--- src/rtl/pe_psum_emitter_pkg.sv ---
// ============================================================================
// Module  : pe_psum_emitter_pkg
// Brief   : Shared widths and FSM state type for the PE psum emitter.
// Revision: 1.0  initial release
// ============================================================================
`default_nettype none

package pe_psum_emitter_pkg;

    // Default widths, matching the controller-wide parameter set
    localparam int PKG_W_SIZE     = 8;
    localparam int PKG_W_CHANNEL  = 6;
    localparam int PKG_TOUT       = 4;
    localparam int PKG_PSUM_DW    = 32;
    localparam int PKG_FIFO_DEPTH = 4;

    typedef enum logic [1:0] {
        ST_IDLE = 2'd0,
        ST_RUN  = 2'd1,
        ST_DONE = 2'd2
    } emit_state_e;

endpackage : pe_psum_emitter_pkg

`default_nettype wire

--- src/rtl/pe_psum_emitter_psum_fifo.sv ---
// ============================================================================
// Module  : pe_psum_emitter_psum_fifo
// Brief   : Synchronous show-ahead FIFO holding completed psum vectors.
// Revision: 1.0  initial release
// ============================================================================
`default_nettype none

module pe_psum_emitter_psum_fifo
    import pe_psum_emitter_pkg::*;
#(
    parameter int DW    = PKG_TOUT * PKG_PSUM_DW,
    parameter int DEPTH = PKG_FIFO_DEPTH
) (
    input  logic          clk,
    input  logic          rstn,
    input  logic          push_i,
    input  logic [DW-1:0] wdata_i,
    input  logic          pop_i,
    output logic [DW-1:0] rdata_o,
    output logic          full_o,
    output logic          empty_o
);

    localparam int AW = $clog2(DEPTH);

    logic [DW-1:0] mem_q [DEPTH];
    // One extra pointer bit distinguishes full from empty
    logic [AW:0]   wr_ptr_q;
    logic [AW:0]   rd_ptr_q;
    logic          do_push;
    logic          do_pop;

    assign empty_o = (wr_ptr_q == rd_ptr_q);
    assign full_o  = (wr_ptr_q[AW] != rd_ptr_q[AW]) &&
                     (wr_ptr_q[AW-1:0] == rd_ptr_q[AW-1:0]);
    assign do_push = push_i && !full_o;
    assign do_pop  = pop_i && !empty_o;
    assign rdata_o = mem_q[rd_ptr_q[AW-1:0]];

    always_ff @(posedge clk) begin
        if (do_push) begin
            mem_q[wr_ptr_q[AW-1:0]] <= wdata_i;
        end
    end

    always_ff @(posedge clk or negedge rstn) begin
        if (!rstn) begin
            wr_ptr_q <= '0;
            rd_ptr_q <= '0;
        end else begin
            if (do_push) begin
                wr_ptr_q <= wr_ptr_q + (AW+1)'(1);
            end
            if (do_pop) begin
                rd_ptr_q <= rd_ptr_q + (AW+1)'(1);
            end
        end
    end

endmodule : pe_psum_emitter_psum_fifo

`default_nettype wire

--- src/rtl/pe_psum_emitter.sv ---
// ============================================================================
// Module  : pe_psum_emitter
// Brief   : Buffers PE-array psum vectors and emits coordinate-tagged beats.
// Revision: 1.0  initial release
// ============================================================================
`default_nettype none

module pe_psum_emitter
    import pe_psum_emitter_pkg::*;
#(
    parameter int W_SIZE          = PKG_W_SIZE,
    parameter int W_CHANNEL       = PKG_W_CHANNEL,
    parameter int Tout            = PKG_TOUT,
    parameter int PSUM_DW         = PKG_PSUM_DW,
    parameter int PE_ACCO_FLAT_BW = Tout * PSUM_DW,
    parameter int FIFO_DEPTH      = PKG_FIFO_DEPTH
) (
    input  logic                       clk,
    input  logic                       rstn,
    input  logic                       start_i,
    input  logic [W_SIZE-1:0]          q_width,
    input  logic [W_SIZE-1:0]          q_height,
    input  logic [W_CHANNEL-1:0]       q_channel,
    input  logic [W_CHANNEL-1:0]       q_channel_out,
    input  logic                       acc_vld_i,
    input  logic [PE_ACCO_FLAT_BW-1:0] acc_data_i,
    output logic                       acc_rdy_o,
    input  logic                       pp_stall_i,
    output logic                       pe_vld_o,
    output logic [PE_ACCO_FLAT_BW-1:0] pe_data_o,
    output logic [W_SIZE-1:0]          pe_row_o,
    output logic [W_SIZE-1:0]          pe_col_o,
    output logic [W_CHANNEL-1:0]       pe_chn_o,
    output logic [W_CHANNEL-1:0]       pe_chn_out_o,
    output logic                       pe_is_last_chn,
    output logic                       busy_o,
    output logic                       done_o
);

    localparam int TOTAL_W = 2*W_SIZE + 2*W_CHANNEL;

    emit_state_e state_q, state_d;

    logic [W_SIZE-1:0]          width_q, height_q;
    logic [W_CHANNEL-1:0]       chn_num_q, cout_num_q;
    logic [TOTAL_W-1:0]         total_q, acc_cnt_q;
    logic [W_SIZE-1:0]          col_q, row_q;
    logic [W_CHANNEL-1:0]       chn_q, cout_q;

    logic                       pe_vld_q;
    logic [PE_ACCO_FLAT_BW-1:0] pe_data_q;
    logic [W_SIZE-1:0]          pe_row_q, pe_col_q;
    logic [W_CHANNEL-1:0]       pe_chn_q, pe_cout_q;
    logic                       pe_last_q;
    logic                       done_q;

    logic                       start_acc;
    logic                       dims_zero;
    logic                       push, pop;
    logic                       fifo_full, fifo_empty;
    logic [PE_ACCO_FLAT_BW-1:0] fifo_rdata;
    logic                       col_last, row_last, chn_last, cout_last;
    logic                       final_beat;
    logic [TOTAL_W-1:0]         total_in;

    assign start_acc = (state_q == ST_IDLE) && start_i;
    assign dims_zero = (q_width == '0) || (q_height == '0) ||
                       (q_channel == '0) || (q_channel_out == '0);
    assign total_in  = TOTAL_W'(q_width) * TOTAL_W'(q_height) *
                       TOTAL_W'(q_channel) * TOTAL_W'(q_channel_out);

    assign acc_rdy_o = (state_q == ST_RUN) && !fifo_full && (acc_cnt_q < total_q);
    assign push      = acc_vld_i && acc_rdy_o;
    assign pop       = (state_q == ST_RUN) && !fifo_empty && !pp_stall_i;

    assign col_last   = (col_q  == width_q    - W_SIZE'(1));
    assign row_last   = (row_q  == height_q   - W_SIZE'(1));
    assign chn_last   = (chn_q  == chn_num_q  - W_CHANNEL'(1));
    assign cout_last  = (cout_q == cout_num_q - W_CHANNEL'(1));
    assign final_beat = col_last && row_last && chn_last && cout_last;

    pe_psum_emitter_psum_fifo #(
        .DW    (PE_ACCO_FLAT_BW),
        .DEPTH (FIFO_DEPTH)
    ) u_psum_fifo (
        .clk     (clk),
        .rstn    (rstn),
        .push_i  (push),
        .wdata_i (acc_data_i),
        .pop_i   (pop),
        .rdata_o (fifo_rdata),
        .full_o  (fifo_full),
        .empty_o (fifo_empty)
    );

    always_comb begin
        state_d = state_q;
        case (state_q)
            ST_IDLE: begin
                if (start_i) begin
                    state_d = dims_zero ? ST_DONE : ST_RUN;
                end
            end
            ST_RUN: begin
                if (pop && final_beat) begin
                    state_d = ST_DONE;
                end
            end
            ST_DONE: state_d = ST_IDLE;
            default: state_d = ST_IDLE;
        endcase
    end

    always_ff @(posedge clk or negedge rstn) begin
        if (!rstn) begin
            state_q    <= ST_IDLE;
            width_q    <= '0;
            height_q   <= '0;
            chn_num_q  <= '0;
            cout_num_q <= '0;
            total_q    <= '0;
            acc_cnt_q  <= '0;
            done_q     <= 1'b0;
        end else begin
            state_q <= state_d;
            // done trails entry into DONE by one cycle, after the final beat
            done_q  <= (state_q == ST_DONE);
            if (start_acc) begin
                width_q    <= q_width;
                height_q   <= q_height;
                chn_num_q  <= q_channel;
                cout_num_q <= q_channel_out;
                total_q    <= total_in;
                acc_cnt_q  <= '0;
            end else if (push) begin
                acc_cnt_q <= acc_cnt_q + TOTAL_W'(1);
            end
        end
    end

    // Coordinate walk: col fastest, then row, then input chn, then output chn
    always_ff @(posedge clk or negedge rstn) begin
        if (!rstn) begin
            col_q  <= '0;
            row_q  <= '0;
            chn_q  <= '0;
            cout_q <= '0;
        end else if (start_acc) begin
            col_q  <= '0;
            row_q  <= '0;
            chn_q  <= '0;
            cout_q <= '0;
        end else if (pop) begin
            if (!col_last) begin
                col_q <= col_q + W_SIZE'(1);
            end else begin
                col_q <= '0;
                if (!row_last) begin
                    row_q <= row_q + W_SIZE'(1);
                end else begin
                    row_q <= '0;
                    if (!chn_last) begin
                        chn_q <= chn_q + W_CHANNEL'(1);
                    end else begin
                        chn_q  <= '0;
                        cout_q <= cout_q + W_CHANNEL'(1);
                    end
                end
            end
        end
    end

    always_ff @(posedge clk or negedge rstn) begin
        if (!rstn) begin
            pe_vld_q  <= 1'b0;
            pe_data_q <= '0;
            pe_row_q  <= '0;
            pe_col_q  <= '0;
            pe_chn_q  <= '0;
            pe_cout_q <= '0;
            pe_last_q <= 1'b0;
        end else begin
            pe_vld_q <= pop;
            if (pop) begin
                pe_data_q <= fifo_rdata;
                pe_row_q  <= row_q;
                pe_col_q  <= col_q;
                pe_chn_q  <= chn_q;
                pe_cout_q <= cout_q;
                pe_last_q <= chn_last;
            end
        end
    end

    assign pe_vld_o       = pe_vld_q;
    assign pe_data_o      = pe_data_q;
    assign pe_row_o       = pe_row_q;
    assign pe_col_o       = pe_col_q;
    assign pe_chn_o       = pe_chn_q;
    assign pe_chn_out_o   = pe_cout_q;
    assign pe_is_last_chn = pe_last_q;
    assign busy_o         = (state_q != ST_IDLE);
    assign done_o         = done_q;

endmodule : pe_psum_emitter

`default_nettype wire

--- config.mk ---
export PLATFORM = asap7
export DESIGN_NAME = pe_psum_emitter
export DESIGN_NICKNAME = d
export VERILOG_FILES = /design/src/rtl/pe_psum_emitter_pkg.sv /design/src/rtl/pe_psum_emitter_psum_fifo.sv /design/src/rtl/pe_psum_emitter.sv
export SDC_FILE = /design/constraint.sdc
export NUM_CORES = 2
export LEC_CHECK = 0
export ABC_AREA = 1
export BUFFER_PORTS_ARGS = -buffer_cell BUFx3_ASAP7_75t_R
export CAP_MARGIN = 20
export CORE_MARGIN = 0.75
export CORE_UTILIZATION = 65
export CORNER = BC
export CTS_CLUSTER_DIAMETER = 40
export DETAILED_ROUTE_END_ITERATION = 10
export GPL_TIMING_DRIVEN = 0
export PLACE_DENSITY_LB_ADDON = 0.05
export SYNTH_ARGS = -nofsm -noshare
export SYNTH_HDL_FRONTEND = slang
export SYNTH_SLANG_ARGS = --single-unit
--- constraint.sdc ---
# times in ps, capacitances in fF
create_clock -name clk -period 1890 [get_ports clk]
set_clock_uncertainty 5 [all_clocks]
set_input_delay 0 -clock clk [delete_from_list [all_inputs] [get_ports clk]]
set_output_delay 0 -clock clk [all_outputs]
set_load 3 [all_outputs]
Word-level counts from Yosys, hierarchy flattened. Memories as Yosys holds them, arrays and structs flattened. A register that Yosys moved wholly into a read port is not among the register bits. Cells that the tools add are included.

Output and inout port bits: 161. Bits in writable memories: 512. Register bits: 151. Memories kept: 1. Word-level logic and storage cells: 107.

Equal/unequal tests: 11. Mux-type cells: 25. $lt $le $gt $ge: 1. $mul: 3. $add $sub $neg: 11. Reductions and logical operators: 35.

Memory list: u_psum_fifo.mem_q (words 4, width 128, rd ports 1, clocked after Yosys merged registers in 1, write ports 1, RTL line pe_psum_emitter_psum_fifo.sv:26) `logic [DW-1:0] mem_q [DEPTH];`.

Operators by type and width (count): $mux 6 (10); $mux 28 (2); $mux 8 (7); $add 28x1->28 const B (1); $lt 28x28->1 (1); $mul 22x6->28 (1); $mul 16x6->22 (1); $add 8x1->8 const B (2); $eq 8x8->1 (2); $logic_not 8->1 (2); $mul 8x8->16 (1); $sub 8x1->8 const B (2); $logic_and 1x1->1 (13); $add 6x1->6 const B (2); $eq 6x6->1 (2); $logic_not 6->1 (2); $reduce_bool 2->1 (6); $sub 6x1->6 const B (2); $add 3x1->3 const B (2); $mux 2 (3); $logic_not 1->1 (4); $pmux 2 s2 (1); $reduce_and 2->1 (2); $reduce_and 4->1 (1); other kinds (11) (14).

Logic depth before layout (Yosys ltp).
Depth in word-level cells: 9. Depth in mapped cells: 55.

By module. A second synthesis with hierarchy kept.

Cells, all modules: 6205. Area total of the unflattened synthesis: 792.875 um^2.

Modules (own cells, without submodules): pe_psum_emitter_psum_fifo (cells each 3550, instances 1, area each 465.714 um^2); pe_psum_emitter (cells each 2655, instances 1, area each 327.161 um^2).

Least setup slack after synthesis. No wires, ideal clock.

Path type: input to register. From: input port q_width[0]. To: register total_q[25]. Arrival time: 1137.5 ps. Buffers on the path: 2. Cell stages on the path: 51. Setup slack: 732.3 ps. Data required time: 1869.7 ps. Cells stage by stage: BUFx2 -> BUFx2 -> AO21x1 -> AO32x1 -> FAx1 -> INVx1 -> XOR2x2 -> FAx1 -> INVx1 -> FAx1 -> INVx1 -> NAND2x1 -> FAx1 -> FAx1 -> INVx1 -> FAx1 -> INVx1 -> FAx1 -> [... 15 more ...] -> NAND3x1 -> OAI21x1 -> FAx1 -> INVx1 -> AO221x1 -> OA21x2 -> AO221x1 -> OA21x2 -> AO21x1 -> OA21x2 -> AO221x1 -> OA21x2 -> AO21x1 -> AO21x1 -> INVx1 -> AND2x2 -> OAI21x1 -> OAI21x1.

Word-level cells in the longest chain between the ends: 3.

RTL lines: start: declaration (RTL line pe_psum_emitter.sv:21) `input logic [W_SIZE-1:0] q_width,`; $mul 8x8->16 (RTL line pe_psum_emitter.sv:69) `assign total_in = TOTAL_W'(q_width) * TOTAL_W'(q_height) *`; $mul 16x6->22 (RTL line pe_psum_emitter.sv:69); $mul 22x6->28 (RTL line pe_psum_emitter.sv:70) `TOTAL_W'(q_channel) * TOTAL_W'(q_channel_out);`; end signal: assignment (RTL line pe_psum_emitter.sv:133) `total_q <= total_in;`; end: declaration (RTL line pe_psum_emitter.sv:46) `logic [TOTAL_W-1:0] total_q, acc_cnt_q;`.

No other way between the ends. A chain may end at the register's enable or synchronous reset.

Worst setup path after layout.
From: input port q_height[3]. To: register total_q[25].

Word-level cells in the longest chain between the ends: 3.

RTL lines: start: declaration (RTL line pe_psum_emitter.sv:22) `input logic [W_SIZE-1:0] q_height,`; $mul 8x8->16 (RTL line pe_psum_emitter.sv:69); $mul 16x6->22 (RTL line pe_psum_emitter.sv:69); $mul 22x6->28 (RTL line pe_psum_emitter.sv:70).

No other way between the ends.

==> metrics.txt <==
# TYPE chip_impl_metric gauge
chip_impl_metric{name="grt.total_usage",unit="%"} 17.4
chip_impl_metric{name="coreArea",unit="um^2"} 986
chip_impl_metric{name="asyncSetResetFlopFracSynth",unit="%"} 35.3
chip_impl_metric{name="worst_setup_hold_path_clk_slew",unit="ps"} 17
chip_impl_metric{name="drt_first_iter_violations",unit=""} 1368
chip_impl_metric{name="whs_path_depth",unit=""} 6
chip_impl_metric{name="start_util",unit="%"} 65.5
chip_impl_metric{name="layout_min_cycle_time",unit="ps"} 1213
chip_impl_metric{name="yosysWarningCount",unit=""} 1
chip_impl_metric{name="die_h",unit="um"} 33.0
chip_impl_metric{name="cts.sink_count",unit=""} 791
chip_impl_metric{name="wl_m4",unit="mm"} 2.36
chip_impl_info{name="timing.rr.end",value="cout_q[5]"} 1
chip_impl_metric{name="finalNetCount",unit=""} 7115
chip_impl_metric{name="grt_max_degree",unit=""} 95
chip_impl_info{name="top_routing_layer_in_use",value="M6"} 1
chip_impl_info{name="buffer_cell_driving_the_clock_tree_root",value="BUFx8"} 1
chip_impl_metric{name="upper_clock_frequency_limit",unit="GHz"} 0.824
chip_impl_metric{name="routed_wirelength_normalized_by_instance_count",unit="um"} 2.22
chip_impl_metric{name="finalWeightedCongestion",unit=""} 0.602
chip_impl_metric{name="post_route_cells_drive_above_1_share",unit="%"} 35.1
chip_impl_metric{name="route.layer.m2.wl",unit="mm"} 5.23
chip_impl_metric{name="num_antenna_cells",unit=""} 0
chip_impl_metric{name="seq_area_frac_synth",unit="%"} 39.5
chip_impl_info{name="critical_path_start_end_classification",value="primary input to register"} 1
chip_impl_metric{name="num_io_pins",unit=""} 322
chip_impl_metric{name="area_growth_from_synthesis_to_layout",unit="%"} 22.6
chip_impl_info{name="postSynth.topFlopCell",value="DFFHQNx1"} 1
chip_impl_info{name="timing.hold.worst_endpoint",value="pe_row_o[7]"} 1
chip_impl_metric{name="setup_viol",unit=""} 0
chip_impl_info{name="status",value="finished clean"} 1
chip_impl_metric{name="hpwlAfterDp",unit="mm"} 10.4
chip_impl_metric{name="slew_of_the_pin_with_the_lowest_slew_margin",unit="ps"} 214
chip_impl_metric{name="worst-r2r-setup-slack",unit="ps"} 1445
chip_impl_metric{name="cts.repair.resized",unit=""} 0
chip_impl_info{name="crit-reg2reg-launch",value="width_q[0]"} 1
chip_impl_metric{name="postRouteAntennaNets",unit=""} 0
chip_impl_metric{name="clockBufferDepth",unit=""} 3
chip_impl_metric{name="post-route-drc-count",unit=""} 0
chip_impl_metric{name="critical_path.max_stage_delay",unit="ps"} 97
chip_impl_metric{name="finalMaxSlewViolations",unit=""} 0
chip_impl_metric{name="drt-vias-per-instance",unit=""} 7.23
chip_impl_metric{name="slew_headroom",unit="%"} 33.1
chip_impl_info{name="critPathCaptureType",value="register"} 1
chip_impl_metric{name="number_of_endpoints_with_negative_hold_slack_in_the_final_report",unit=""} 0
chip_impl_metric{name="crit_fanout",unit=""} 10
chip_impl_metric{name="wirelength",unit="mm"} 15.8
chip_impl_metric{name="grt_overflow_total",unit=""} 0
chip_impl_metric{name="worst_skew_pair.late_latency",unit="ps"} 77
chip_impl_metric{name="worstPathRequired",unit="ps"} 1943
chip_impl_info{name="path_common_cell",value="FAx1"} 1
chip_impl_info{name="timing.critical_path.slowest_stage_cell",value="FAx1"} 1
chip_impl_metric{name="vias",unit=""} 51400
chip_impl_metric{name="fp-row-count",unit=""} 116
chip_impl_metric{name="postCtsHoldBufs",unit=""} 1104
chip_impl_metric{name="fin_setup_tns",unit="ps"} 0
chip_impl_metric{name="worst-endpoint-arrival",unit="ps"} 1267
chip_impl_metric{name="synth-seq-cells",unit=""} 791
chip_impl_metric{name="synthesis.area_per_instance",unit="um^2"} 0.128
chip_impl_metric{name="routed-wl-m3",unit="mm"} 7.78
chip_impl_info{name="hp-start",value="pp_stall_i"} 1
chip_impl_info{name="rsz0062_at_grt",value="no"} 1
chip_impl_metric{name="first_global_vias",unit=""} 47100
chip_impl_metric{name="drt-pass1-iter-count",unit=""} 6
chip_impl_metric{name="synth_cell_types",unit=""} 45
chip_impl_metric{name="maxCapViolations",unit=""} 0
chip_impl_metric{name="cts_inserted_buffers",unit=""} 40
chip_impl_metric{name="finalCritPeriodShare",unit="%"} 64.2
chip_impl_metric{name="port_buffers",unit=""} 305
chip_impl_metric{name="fp.dieW",unit="um"} 33.0
chip_impl_info{name="cts_tree",value="built"} 1
chip_impl_info{name="critPathLaunchType",value="primary input"} 1
chip_impl_metric{name="post_synth_instance_area",unit="um^2"} 645
chip_impl_metric{name="htree_levels",unit=""} 2
chip_impl_metric{name="grt_pass1_wl",unit="mm"} 24.5
chip_impl_metric{name="cts_post_setup_buffers_inserted",unit=""} 0
chip_impl_metric{name="postSynthCellCount",unit=""} 5056
chip_impl_metric{name="reg2reg_depth",unit=""} 16
chip_impl_metric{name="die_area",unit="um^2"} 1090
chip_impl_info{name="min-delay-path-class",value="primary input to register"} 1
## critical path, delay by kind of cell
| family | cells | cell delay [ps] |
|---|---|---|
| compound gates | 15 | 251 |
| xor+xnor | 1 | 23 |
| fa+ha+maj | 14 | 587 |
| buf+inv | 17 | 288 |
| simple gates | 7 | 108 |
## worst max-delay path by stage
stage,startpoint,endpoint,cells past startpoint
floorplan,q_width[0],total_q[25],51
global placement,q_height[3],total_q[25],52
detailed placement,q_height[3],total_q[25],52
CTS,q_height[3],total_q[25],54
global route,q_width[0],total_q[25],53
finish,q_height[3],total_q[25],54
## kinds of logic after synthesis
kind of cell    Yosys count  synth area share, %
buf+inv                1100                 8.94
compound gates         1404                 22.3
xor+xnor                164                 4.09
simple gates           1423                 19.7
fa+ha+maj               173                 5.38
flops                   791                 39.5
other cells               1              0.00678
## layer usage
layer / vias to the layer above / track usage, %
M5: 8 / 2.82
M1: 19000 / -
M3: 4245 / 35.9
M6: 0 / 0
M2: 27700 / 41.9
M7: - / 0
M4: 413 / 4.37
## synthesized netlist by cell type (9+ instances only)
cell / number / area (um^2)
DFFHQNx1: 512 / 149
INVx1: 802 / 35.1
OR4x1: 9 / 0.919
OA211x2: 12 / 1.40
NAND2x1: 330 / 28.9
AOI211x1: 13 / 2.27
XOR2x2: 133 / 21.3
NAND3x1: 13 / 2.08
AO21x1: 761 / 66.6
AO221x1: 135 / 19.7
AO32x1: 26 / 3.03
AOI21x1: 191 / 22.3
OAI21x1: 56 / 6.53
DFFASRHQNx1: 279 / 106
AO22x1: 15 / 1.97
NOR2x1: 594 / 52.0
AND3x1: 215 / 18.8
NAND2x2: 11 / 1.60
OA21x2: 184 / 18.8
BUFx2: 276 / 20.1
FAx1: 165 / 33.7
NOR2x2: 9 / 1.31
AND2x2: 217 / 19.0
XNOR2x2: 25 / 4.01
## sequential cells by signal, summed over array words and instances, names as in the netlist, 3 cells and up
signal / flops
chn_num_q: 6
pe_row_o: 8
pe_col_o: 8
col_q: 8
u_psum_fifo.wr_ptr_q: 3
pe_chn_out_o: 6
cout_q: 6
acc_cnt_q: 28
u_psum_fifo.mem_q: 512
cout_num_q: 6
width_q: 8
total_q: 28
height_q: 8
chn_q: 6
pe_data_o: 128
pe_chn_o: 6
row_q: 8
u_psum_fifo.rd_ptr_q: 3
## metrics by stage
stage / util, % / hold WS, ps / worst slack [ps] / instances / instance area, um^2
after floorplan: - / -21.9 / 732 / 5334 / 658
after global placement: 70.3 / 12.7 / 643 / 5930 / 693
after detailed placement: 70.4 / -1.68 / 631 / 5933 / 694
after CTS: 80.3 / 0.0746 / 684 / 7109 / 791
after global routing: 80.3 / 1.06 / 611 / 7110 / 792
final: 80.3 / 2.74 / 677 / 7110 / 792
## layout make-up
type	instances	area (um^2)
plain buffers	294	22.3
fillers	4619	194
inverters	806	35.4
multi-input cells	3164	333
clock inverters	15	1.63
repair buffers	1413	108
tie cells	279	12.2
well taps	291	8.49
clock buffers	57	15.5
flip-flops and latches	791	255
## cells in the final DEF (no fill, tap or decap), types with 9 or more instances in the layout
| master | Yosys | routed |
|---|---|---|
| BUFx2 | 276 | 1383 |
| INVx1 | 802 | 802 |
| AO21x1 | 761 | 761 |
| NOR2x1 | 594 | 594 |
| DFFHQNx1 | 512 | 512 |
| NAND2x1 | 330 | 330 |
| BUFx3 | 3 | 307 |
| DFFASRHQNx1 | 279 | 279 |
| TIEHIx1 | 1 | 279 |
| AND2x2 | 217 | 217 |
| AND3x1 | 215 | 215 |
| AOI21x1 | 191 | 191 |
| OA21x2 | 184 | 184 |
| FAx1 | 165 | 165 |
| AO221x1 | 135 | 135 |
| XOR2x2 | 133 | 133 |
| OAI21x1 | 56 | 56 |
| BUFx16f | 0 | 39 |
| AO32x1 | 26 | 26 |
| XNOR2x2 | 25 | 25 |
| AO22x1 | 15 | 15 |
| NAND3x1 | 13 | 13 |
| AOI211x1 | 13 | 13 |
| OA211x2 | 12 | 12 |
| BUFx4f | 8 | 11 |
| NAND2x2 | 11 | 11 |
| INVx3 | 1 | 10 |
| NOR2x2 | 9 | 9 |
| OR4x1 | 9 | 9 |
Power is not shown: default switching activity piles up to over one toggle a cycle in this logic, so the estimate is an artifact.
